**config.mk**
```make
export PLATFORM = asap7
export DESIGN_NAME = jts16_snd_bridge
export DESIGN_NICKNAME = d
export VERILOG_FILES = /design/src/rtl/jts16_snd_bridge.sv
export SDC_FILE = /design/constraint.sdc
export NUM_CORES = 1
export LEC_CHECK = 0
export BUFFER_PORTS_ARGS = -buffer_cell BUFx4_ASAP7_75t_R
export CAP_MARGIN = 15
export CORE_MARGIN = 0.5
export CORE_UTILIZATION = 59
export CORNER = WC
export CTS_BUF_LIST = BUFx8_ASAP7_75t_R
export DETAILED_ROUTE_END_ITERATION = 7
export GPL_ROUTABILITY_DRIVEN = 1
export PLACE_DENSITY_LB_ADDON = 0.15
export SETUP_SLACK_MARGIN = 30.0
export SLEW_MARGIN = 20
export SYNTH_ARGS = -nofsm -noshare
export SYNTH_HDL_FRONTEND = slang
export SYNTH_SLANG_ARGS = --single-unit
```
**constraint.sdc**
```tcl
# times in ps, capacitances in fF
create_clock -name clk -period 1071 [get_ports clk]
set_input_delay 214.2 -clock clk [delete_from_list [all_inputs] [get_ports clk]]
set_output_delay 214.2 -clock clk [all_outputs]
set_load 1 [all_outputs]
```
**src/rtl/jts16_snd_bridge.sv**
```systemverilog
// Sound-command bridge from the main CPU 8255 to the Z80 sound CPU.
// A falling snd_irqn edge captures the command and pulses the Z80 NMI; the Z80 releases the latch by reading it.
module jts16_snd_bridge #(
    parameter logic [7:0] NMI_LEN  = 8'd8,
    parameter logic [1:0] PORT_SEL = 2'b11
) (
    input  logic       clk,
    input  logic       rst,
    input  logic       cen,
    input  logic [7:0] snd_latch,
    input  logic       snd_irqn,
    input  logic [7:0] z80_addr,
    input  logic       iorq_n,
    input  logic       rd_n,
    input  logic       m1_n,
    output logic       nmi_n,
    output logic       latch_cs,
    output logic [7:0] latch_dout,
    output logic       snd_ack,
    output logic       overrun
);

    typedef enum logic [1:0] {IDLE, PULSE, WAIT} state_t;

    state_t     state_q, state_d;
    logic [7:0] cnt_q, cnt_d;
    logic [7:0] dout_q, dout_d;
    logic       irqn_last_q, irqn_last_d;
    logic       cs_last_q, cs_last_d;
    logic       nmi_n_q, nmi_n_d;
    logic       ack_q, ack_d;
    logic       ovr_q, ovr_d;
    logic       consumed_q, consumed_d;
    logic       fall, rd_ev;

    // M1 low with IORQ low is an interrupt acknowledge, never a port read
    assign latch_cs   = ~iorq_n & ~rd_n & m1_n & (z80_addr[7:6] == PORT_SEL);
    assign fall       = irqn_last_q & ~snd_irqn;
    assign rd_ev      = latch_cs & ~cs_last_q;

    assign nmi_n      = nmi_n_q;
    assign latch_dout = dout_q;
    assign snd_ack    = ack_q;
    assign overrun    = ovr_q;

    always_comb begin
        state_d     = state_q;
        cnt_d       = cnt_q;
        dout_d      = dout_q;
        irqn_last_d = snd_irqn;
        cs_last_d   = latch_cs;
        nmi_n_d     = nmi_n_q;
        ack_d       = ack_q;
        ovr_d       = ovr_q;
        consumed_d  = consumed_q;
        if (fall) begin
            // A new command beats a same-clock read; the byte being read is not lost
            dout_d     = snd_latch;
            cnt_d      = NMI_LEN;
            state_d    = PULSE;
            nmi_n_d    = 1'b0;
            ack_d      = 1'b0;
            consumed_d = 1'b0;
            if (state_q != IDLE && !rd_ev && !consumed_q)
                ovr_d = 1'b1;
        end else begin
            case (state_q)
                PULSE: begin
                    if (rd_ev)
                        consumed_d = 1'b1;
                    if (cen) begin
                        if (cnt_q == 8'd1) begin
                            nmi_n_d    = 1'b1;
                            consumed_d = 1'b0;
                            if (consumed_q || rd_ev) begin
                                state_d = IDLE;
                                ack_d   = 1'b1;
                            end else begin
                                state_d = WAIT;
                            end
                        end else begin
                            cnt_d = cnt_q - 8'd1;
                        end
                    end
                end
                WAIT: begin
                    if (rd_ev) begin
                        state_d = IDLE;
                        ack_d   = 1'b1;
                    end
                end
                default: ;
            endcase
        end
    end

    always_ff @(posedge clk or posedge rst) begin
        if (rst) begin
            state_q     <= IDLE;
            cnt_q       <= 8'd0;
            dout_q      <= 8'h00;
            irqn_last_q <= 1'b1;
            cs_last_q   <= 1'b0;
            nmi_n_q     <= 1'b1;
            ack_q       <= 1'b1;
            ovr_q       <= 1'b0;
            consumed_q  <= 1'b0;
        end else begin
            state_q     <= state_d;
            cnt_q       <= cnt_d;
            dout_q      <= dout_d;
            irqn_last_q <= irqn_last_d;
            cs_last_q   <= cs_last_d;
            nmi_n_q     <= nmi_n_d;
            ack_q       <= ack_d;
            ovr_q       <= ovr_d;
            consumed_q  <= consumed_d;
        end
    end

endmodule

```
==> results.md, run 1 <==
- Result of the run: complete, no violations
- Clock input transition at the sequential cells of the worst setup and hold paths: 24 ps
- Vias per std cell: 5.89
- Delay contributed by the slowest stage of the critical path: 58 ps
- Final #Nets: 196
- # rows: 20
- Nature of the critical path endpoint: primary output
- Layout overhead on the synthesized area: 28.5%
- TritonCTS clock tree: built
- Wire length per cell after detailed routing: 1.34 µm
- Buffer cell driving the clock tree root: BUFx8_ASAP7_75t_R
- Library cell contributing the largest single delay on the critical path: AND4x1_ASAP7_75t_R
- Num ports: 35
- Top area cells in the synthesized netlist: DFFASRHQNx1_ASAP7_75t_R (51%), OA21x2_ASAP7_75t_R (6.3%), INVx1_ASAP7_75t_R (5.6%), OR3x1_ASAP7_75t_R (5.4%), AND3x1_ASAP7_75t_R (3.4%)
- H-tree lvl count: 1
- Fraction of registers with async set/reset: 100%
- Worst Clk Skew: 2.75 ps
- Height of the die: 6.52 µm
- Std-Cell Core Area: 29.5 µm²
- Number of distinct library cells after synthesis: 27
- Final worst path period share: 54.6%
- Kind of critical path: in -> out
- RSZ-0062 raised after global routing: no
- Count of routing violations after the opening detailed-route iteration: 38
- CTS max path bufs: 2
- Net switching fraction of the power: 26.9%
- Power Dens Cells: 2050 nW/µm²
- Largest vdd supply drop: 0.00143 V
- Remaining antenna violation count: 0
- Total leakage power: 231 nW
- Filler cell count in the final layout: 148
- Hold/Removal Path Class: reg -> reg
- Vias in the first global route: 1,222
- Internal power consumption: 0.0343 mW
- Headroom to the max-slew limit: 49.7%
- Most repeated library cell on the critical path: BUFx4_ASAP7_75t_R
- Total congestion overflow: 0
- Starting Density: 60.9%
- Maximum operating frequency: 1710 MHz
- Final count of pins violating max slew: 0
- First-pass GRT wire length: 505 µm
- Final sum of negative setup slack: 0 ps
- Drt first pass iters: 2
- M2 wire length: 97 µm
- Die area: 42.4 µm²
- Primary FF master, synth: DFFASRHQNx1_ASAP7_75t_R
- Number of port buffers: 28
- Wire length on M4: 23 µm
- Mean instance size in the synthesized netlist: 0.145 µm²
- Top cell type's share of synthesized area: 50.7%
- Largest net degree at the start of global routing: 25
- Fraction of power consumed by the clock network: 34.1%
- Net load switching power: 0.0127 mW
- Final setup violation count: 0
- Slew at the pin closest to its max-slew limit: 161 ps
- Total CTS buffers: 3
- Share of cells above drive strength 1: 33.1%
- Number of buffers inserted by hold repair at cts: 0
- Final Routed Wirelength: 285 µm
- Num Clock Sinks: 24
- Critical Path, Cell by Cell: BUFx4, NOR2x1, AND4x1, BUFx4
- Final hold slack: 80.6 ps
- Global routing usage summed across all routing layers: 9.39%
- Data required time of the worst path: 857 ps
- Worst-path fanout max: 3
- Sequential share of power: 41.7%
- Flip-flop and latch count after synthesis: 24
- Cell count after synthesis: 124
- DR DRC count: 0
- Minimum clock period after layout: 585 ps
- Syn. warnings: 1
- Final hold vios: 0
- Resized Gates After CTS: 0
- M3 WL post-DR: 147 µm
- Placed wire-length estimate after detailed placement: 211 µm
- RD Place Congestion: 0.502
- Leading area contributor after synthesis: DFFASRHQNx1_ASAP7_75t_R
- Critical Path AT: 371 ps
- Max Cap Violations: 0
- Ant. Diodes: 0
- Via Count: 1,249
- Part of the power in combinational logic: 24.1%
- Setup repair bufs after CTS: 0
- Share of synthesized area occupied by flip-flops and latches: 50.7%
- Critical Path Start Type: input pin
- Netlist Area Pre-Place: 17.9 µm²
- Worst skew pair latency: 64 ps
- Die width: 6.52 µm
==> metrics by stage <==
step                      instance area [µm²]  util, %  instances  total power [mW]  setup WS (ps)
final                                    23.1     78.3        212            0.0472            486
after global routing                     23.1     78.3        212            0.0487            480
after CTS                                23.1     78.3        212            0.0473            486
after detailed placement                 22.4     75.9        208            0.0313            487
after global placement                   22.4     75.9        208            0.0311            489
after floorplan                          19.0        -        147            0.0280            571
==> Yosys cell counts (2+ instances only) <==
master,number
AOI21x1_ASAP7_75t_R,2
OR5x1_ASAP7_75t_R,2
NAND2x1_ASAP7_75t_R,5
AO21x1_ASAP7_75t_R,5
AND4x1_ASAP7_75t_R,2
OA211x2_ASAP7_75t_R,3
AND3x1_ASAP7_75t_R,7
OR3x1_ASAP7_75t_R,11
AND2x2_ASAP7_75t_R,3
XNOR2x2_ASAP7_75t_R,2
AO31x2_ASAP7_75t_R,2
INVx1_ASAP7_75t_R,23
OR4x1_ASAP7_75t_R,3
BUFx2_ASAP7_75t_R,5
DFFASRHQNx1_ASAP7_75t_R,24
OA21x2_ASAP7_75t_R,11
NOR2x1_ASAP7_75t_R,2
BUFx3_ASAP7_75t_R,2
AND4x2_ASAP7_75t_R,2
==> state kept, by name, indices dropped and copies added (netlist names) <==
name and flops:
cnt_q 8, latch_dout 8, state_q 2, consumed_q 1, cs_last_q 1, irqn_last_q 1
nmi_n 1, overrun 1, snd_ack 1
==> layout make-up <==
| class | count | area [µm²] | share of cell area (%) |
|---|---|---|---|
| Clock buffer | 4 | 0.700 | 3.03 |
| Inverter | 23 | 1.01 | 4.36 |
| Multi-Input combinational cell | 68 | 7.12 | 30.8 |
| Sequential cell | 24 | 9.10 | 39.4 |
| Tap cell | 40 | 1.17 | 5.06 |
| Tie cell | 24 | 1.05 | 4.55 |
| Timing Repair Buffer | 29 | 2.93 | 12.7 |
==> final timing paths <==
path	startpoint	endpoint	slack, ps	cells past startpoint
max	iorq_n	latch_cs	486	4
min	overrun	overrun	81	1
max reg2reg	state_q[0]	cnt_q[1]	687	4
min reg2reg	overrun	overrun	81	1
max in group asynchronous	rst	snd_ack	767	3
min in group asynchronous	rst	latch_dout[6]	223	3
==> cell usage in the layout (no fill, tap or decap), types with 2 or more instances in the layout <==
| master | synthesis | routed |
|---|---|---|
| OR4x1_ASAP7_75t_R | 3 | 3 |
| AO31x2_ASAP7_75t_R | 2 | 2 |
| OA211x2_ASAP7_75t_R | 3 | 3 |
| BUFx4_ASAP7_75t_R | 0 | 28 |
| AND3x1_ASAP7_75t_R | 7 | 7 |
| AOI21x1_ASAP7_75t_R | 2 | 2 |
| AND4x1_ASAP7_75t_R | 2 | 2 |
| AO21x1_ASAP7_75t_R | 5 | 5 |
| NAND2x1_ASAP7_75t_R | 5 | 5 |
| BUFx8_ASAP7_75t_R | 0 | 4 |
| NOR2x1_ASAP7_75t_R | 2 | 2 |
| OR3x1_ASAP7_75t_R | 11 | 11 |
| INVx1_ASAP7_75t_R | 23 | 23 |
| OR5x1_ASAP7_75t_R | 2 | 2 |
| OA21x2_ASAP7_75t_R | 11 | 11 |
| DFFASRHQNx1_ASAP7_75t_R | 24 | 24 |
| XNOR2x2_ASAP7_75t_R | 2 | 2 |
| AND2x2_ASAP7_75t_R | 3 | 3 |
| TIEHIx1_ASAP7_75t_R | 1 | 24 |
| AND4x2_ASAP7_75t_R | 2 | 2 |
==> logic make-up (layout without fill, tap and decap cells) <==
family | Yosys count | count (layout) | synth area share, %
other cells | 1 | 24 | 0.244
compound gates | 25 | 25 | 15.8
xor+xnor | 2 | 2 | 1.79
simple gates | 41 | 41 | 22.0
buf+inv | 31 | 56 | 9.42
flops | 24 | 24 | 50.7
==> worst max-delay path, delay by kind of cell <==
kind / cells / cell delay (ps)
buf+inv: 2 / 78
simple gates: 2 / 78
==> power by group through the flow <==
stage | logic [mW] | clock network, mW | registers, mW
after global routing | 0.0120 | 0.0169 | 0.0198
after detailed placement | 0.0113 | 0 | 0.0200
final | 0.0114 | 0.0161 | 0.0197
after global placement | 0.0111 | 0 | 0.0200
after floorplan | 0.00824 | 0 | 0.0197
after CTS | 0.0114 | 0.0162 | 0.0197
==> per-layer routing <==
metal	up-vias	part of all wire (%)	GRT usage, %
M6	0	0	0
M4	28	8.1	2.30
M3	69	52	18.8
M2	666	34	20.8
M7	-	0	0
M1	486	-	-
M5	0	6.0	4.63
Power figures use the tool's default switching activity.
==> inputs of run 2 (changes only) <==
--- a/config.mk
+++ b/config.mk
@@ -8,7 +8,7 @@
 export BUFFER_PORTS_ARGS = -buffer_cell BUFx4_ASAP7_75t_R
 export CAP_MARGIN = 15
 export CORE_MARGIN = 0.5
-export CORE_UTILIZATION = 59
+export CORE_UTILIZATION = 55
 export CORNER = WC
 export CTS_BUF_LIST = BUFx8_ASAP7_75t_R
 export DETAILED_ROUTE_END_ITERATION = 7
==> constraint.sdc (replaced) <==
# times in ps, capacitances in fF
create_clock -name clk -period 610 [get_ports clk]
set_input_delay 122 -clock clk [delete_from_list [all_inputs] [get_ports clk]]
set_output_delay 122 -clock clk [all_outputs]
set_load 1 [all_outputs]
==> run 2 against run 1 <==
Against the previous run:
- register-to-register slack got worse by 460 ps
- sequential share of layout area rose by 0.075 points
- worst hold slack improved by 0.051 ps
- utilization fell by 6.7 points
- via count rose by 0.16%
- clock-buffer cell count fell by 1
- routed wire length fell by 0.35%
- critical path type unchanged
- highest routed layer unchanged
==> results.md, run 2 (same netlist as run 1, synthesis figures left out) <==
- Filler cell count in the final layout: 166
- Number of buffers inserted by hold repair at cts: 0
- Startpoint of the worst register-to-register path: state_q[0]
- Minimum clock period after layout: 402 ps
- Wire length on M4: 21 µm
- Total congestion overflow: 0
- Total leakage power: 229 nW
- Num Clock Sinks: 24
- Wire length per cell after detailed routing: 1.33 µm
- Worst Clk Skew: 2.81 ps
- Layout overhead on the synthesized area: 28.3%
- Hold/Removal Path Class: in -> reg
- Drt first pass iters: 2
- Worst-path fanout max: 3
- Num ports: 35
- Count of routing violations after the opening detailed-route iteration: 30
- Power Dens Cells: 3440 nW/µm²
- Starting Density: 55.8%
- Final Routed Wirelength: 284 µm
- Most common cell after layout, fill and taps aside: BUFx4_ASAP7_75t_R
- M2 wire length: 98 µm
- Vias per std cell: 5.85
- Most repeated library cell on the critical path: BUFx4_ASAP7_75t_R
- Final hold vios: 0
- Final worst path period share: 65.9%
- Height of the die: 6.71 µm
- Share of cells above drive strength 1: 33.1%
- Resized Gates After CTS: 0
- Final count of pins violating max slew: 0
- Std-Cell Core Area: 32.1 µm²
- Die area: 45.1 µm²
- Final setup violation count: 0
- First-pass GRT wire length: 511 µm
- R2R Path End: cnt_q[1]
- Critical Path AT: 280 ps
- Vias in the first global route: 1,276
- Result of the run: complete, no violations
- Footprint of the multi-input gates: 7.12 µm²
- Post-layout util: 71.6%
- Largest vdd supply drop: 0.00243 V
- Max Cap Violations: 0
- Nature of the critical path endpoint: primary output
- DR DRC count: 0
- Buffer cell driving the clock tree root: BUFx8_ASAP7_75t_R
- Setup repair bufs after CTS: 0
- Final sum of negative setup slack: 0 ps
- RSZ-0062 raised after global routing: no
- Ant. Diodes: 0
- Reg area: 9.10 µm²
- Library cell contributing the largest single delay on the critical path: AND4x1_ASAP7_75t_R
- # rows: 21
- Remaining antenna violation count: 0
- Delay contributed by the slowest stage of the critical path: 58 ps
- M3 WL post-DR: 147 µm
- Total CTS buffers: 3
- Clock input transition at the sequential cells of the worst setup and hold paths: 24 ps
- TritonCTS clock tree: built
- Kind of critical path: in -> out
- Global routing usage summed across all routing layers: 9.14%
- Maximum operating frequency: 2490 MHz
- Largest net degree at the start of global routing: 15
- Worst reg-to-reg path cell count: 4
- Internal reg-to-reg setup slack: 222 ps
- CTS max path bufs: 2
- Worst skew pair latency: 65 ps
- Critical Path, Cell by Cell: BUFx4, NOR2x1, AND4x1, BUFx4
- RD Place Congestion: 0.483
- Critical path endpoint: latch_cs
- Beginning of the critical path: iorq_n
- Headroom to the max-slew limit: 52.5%
- Placed wire-length estimate after detailed placement: 219 µm
- Critical Path Start Type: input pin
- Final #Nets: 196
- Data required time of the worst path: 488 ps
- Number of port buffers: 28
- Die width: 6.71 µm
- Commonest non-fill, non-tap cells in the layout: BUFx4_ASAP7_75t_R (28), DFFASRHQNx1_ASAP7_75t_R (24), TIEHIx1_ASAP7_75t_R (24)
- Slew at the pin closest to its max-slew limit: 152 ps
- Via Count: 1,251
- H-tree lvl count: 1
-- run 2: cell type report --
type | count | share of cell area [%]
clock buffers | 3 | 2.28
clock inverters | 1 | 0.317
inverters | 23 | 4.37
multi-input cells | 68 | 30.9
flip-flops and latches | 24 | 39.5
well taps | 42 | 5.32
tie cells | 24 | 4.56
repair buffers | 29 | 12.7
-- run 2: per-layer routing --
layer	track usage, %	share of wire [%]	up-vias
M7	0	0	-
M6	0	0	0
M5	4.30	6.0	0
M4	2.14	7.4	28
M3	18.9	52	67
M2	19.9	35	670
M1	-	-	486
-- run 2: where the power goes --
group	switching (mW)	internal (mW)
combinational	0.00877	0.0108
clock	0.0113	0.0137
sequential	0.00258	0.0319
total	0.0227	0.0564
-- run 2: through the flow --
step | power, mW | worst slack [ps] | std cells | hold WS [ps] | area, µm²
after CTS | 0.0796 | 207 | 214 | 79.7 | 23.0
after floorplan | 0.0490 | 240 | 147 | 77.6 | 19.0
final | 0.0793 | 208 | 214 | 80.7 | 23.0
after global routing | 0.0819 | 204 | 214 | 80.1 | 23.0
after global placement | 0.0545 | 213 | 210 | 81.0 | 22.4
after detailed placement | 0.0548 | 207 | 210 | 80.6 | 22.4
-- run 2: worst max-delay path: cells and delay by family --
| kind | cells | cell delay, ps |
|---|---|---|
| buf+inv | 2 | 78 |
| simple gates | 2 | 80 |
-- run 2: worst min-delay path by stage --
stage	end	slack, ps	start	depth (start not counted)
global route	irqn_last_q	80	snd_irqn	1
floorplan	overrun	78	overrun	1
finish	irqn_last_q	81	snd_irqn	1
detailed placement	overrun	81	overrun	1
CTS	irqn_last_q	80	snd_irqn	1
global placement	overrun	81	overrun	1
==> inputs of run 3 (changes only) <==
==> constraint.sdc (replaced) <==
# times in ps, capacitances in fF
create_clock -name clk -period 395 [get_ports clk]
set_input_delay 79 -clock clk [delete_from_list [all_inputs] [get_ports clk]]
set_output_delay 79 -clock clk [all_outputs]
set_load 1 [all_outputs]
==> run 3 against run 2 <==
Against the previous run:
- die area stayed put
- total power increased by 62%
- non-clock buffer count rose by 5
- flip-flop and latch count is the same
- global-route usage up 0.22 points
- critical path depth stayed put
- clock power is 75% higher
- combinational power increased by 62%
- sequential power increased by 53%
- critical endpoint is now snd_ack
- largest cell class unchanged
- largest power group unchanged
- highest routed layer unchanged
==> results.md, run 3 (same netlist as run 1, synthesis figures left out) <==
- Final #Nets: 201
- Maximum operating frequency: 2820 MHz
- Headroom to the max-slew limit: 47.1%
- Library cell contributing the largest single delay on the critical path: DFFASRHQNx1_ASAP7_75t_R
- Net switching fraction of the power: 27.1%
- Total congestion overflow: 0
- Hold/Removal Path Class: in -> reg
- Num Clock Sinks: 24
- Result of the run: complete, no violations
- Vias per std cell: 5.83
- TritonCTS clock tree: built
- Net load switching power: 0.0348 mW
- Slew at the pin closest to its max-slew limit: 169 ps
- Critical Path, Cell by Cell: AND4x2, AND4x2, OA211x2, OA21x2
- Internal power consumption: 0.0936 mW
- Drt first pass iters: 4
- Total CTS buffers: 3
- Ant. Diodes: 0
- Sequential share of power: 41.0%
- Most repeated library cell on the critical path: AND4x2_ASAP7_75t_R
- Commonest non-fill, non-tap cells in the layout: BUFx4_ASAP7_75t_R (28), DFFASRHQNx1_ASAP7_75t_R (24), TIEHIx1_ASAP7_75t_R (24)
- Top delay family on crit path: simple AND/OR/NAND/NOR gates
- Setup repair bufs after CTS: 0
- Total leakage power: 238 nW
- Power Dens Cells: 5470 nW/µm²
- Worst skew pair latency: 64 ps
- Worst-path fanout max: 6
- Most common cell after layout, fill and taps aside: BUFx4_ASAP7_75t_R
- Vias in the first global route: 1,238
- Count of routing violations after the opening detailed-route iteration: 37
- Die width: 6.71 µm
- Number of port buffers: 28
- RD Place Congestion: 0.501
- RSZ-0062 raised after global routing: no
- Via Count: 1,277
- Final Routed Wirelength: 300 µm
- Buffer cell driving the clock tree root: BUFx8_ASAP7_75t_R
- Remaining antenna violation count: 0
- Kind of critical path: reg -> reg
- Final count of pins violating max slew: 0
- Critical Path Start Type: register
- Part of the power in combinational logic: 25.0%
- Data required time of the worst path: 431 ps
- M3 WL post-DR: 161 µm
- Die area: 45.1 µm²
- CTS max path bufs: 2
- DR DRC count: 0
- Nature of the critical path endpoint: register
- Global routing usage summed across all routing layers: 9.36%
- Wire length per cell after detailed routing: 1.37 µm
- M2 wire length: 102 µm
- Sum of buffers and inverters on the critical path: 0
- Largest net degree at the start of global routing: 14
- Final sum of negative setup slack: 0 ps
- Minimum clock period after layout: 355 ps
- Starting Density: 55.8%
- Final non-filler cell area: 23.5 µm²
- Top layer used by detailed routing: M5
- First-pass GRT wire length: 507 µm
- Largest vdd supply drop: 0.00368 V
- # rows: 21
- Delay contributed by the slowest stage of the critical path: 102 ps
- Number of buffers inserted by hold repair at cts: 0
- Fraction of power consumed by the clock network: 34.1%
- Placed wire-length estimate after detailed placement: 240 µm
- Std-Cell Core Area: 32.1 µm²
- Layout overhead on the synthesized area: 31.0%
- Critical Path AT: 391 ps
- Height of the die: 6.71 µm
- Final worst path period share: 89.9%
- Worst Clk Skew: 2.65 ps
- Final hold vios: 0
- Post-placement cell area: 22.8 µm²
- Max Cap Violations: 0
- Clock input transition at the sequential cells of the worst setup and hold paths: 24 ps
- Resized Gates After CTS: 0
- Final setup violation count: 0
- H-tree lvl count: 1
- Wire length on M4: 22 µm
- Num ports: 35
- Share of cells above drive strength 1: 35.0%
## run 3: changes by cell type in the layout (fill, tap and decap cells not counted), sizes merged
cell	previous run	this run
BUF	32	38
INV	24	23
## run 3: area by class of cell
class | instances | area (µm²)
Inverter | 23 | 1.01
Clock buffer | 4 | 0.700
Sequential cell | 24 | 9.10
Fill cell | 163 | 8.65
Timing Repair Buffer | 34 | 3.31
Tie cell | 24 | 1.05
Multi-Input combinational cell | 68 | 7.12
Tap cell | 42 | 1.22
## run 3: path summary, 6_finish.rpt
check | start | end | cells past startpoint | slack [ps]
worst min-delay path | snd_irqn | irqn_last_q | 1 | 38
worst max register to register | cnt_q[2] | snd_ack | 4 | 40
min in group asynchronous | rst | cnt_q[0] | 2 | 66
worst min register to register | overrun | overrun | 1 | 81
max in group asynchronous | rst | cs_last_q | 3 | 212
worst max-delay path | cnt_q[2] | snd_ack | 4 | 40
## run 3: per-layer routing
metal	vias up	track usage [%]
M5	0	4.30
M7	-	0
M1	496	-
M4	28	2.33
M2	678	19.7
M3	75	19.9
M6	0	0
## run 3: per-stage QoR
stage          setup slack (ps)  std cells  hold slack [ps]  utilization, %  power, mW
3_3_place_gp               45.9        215             80.7            70.9     0.0850
5_1_grt                    31.6        219             37.1            73.1      0.133
6_report                   39.9        219             38.4            73.1      0.129
2_1_floorplan              27.9        147             60.1               -     0.0755
3_5_place_dp               45.2        215             80.6            70.9     0.0856
4_1_cts                    42.0        219             38.0            73.1      0.129
## run 3: power by group through the flow
stage | Combinational (mW) | Sequential [mW] | Clock (mW)
floorplan | 0.0221 | 0.0534 | 0
global placement | 0.0315 | 0.0534 | 0
detailed placement | 0.0319 | 0.0537 | 0
CTS | 0.0321 | 0.0528 | 0.0443
global route | 0.0338 | 0.0530 | 0.0459
finish | 0.0321 | 0.0527 | 0.0438
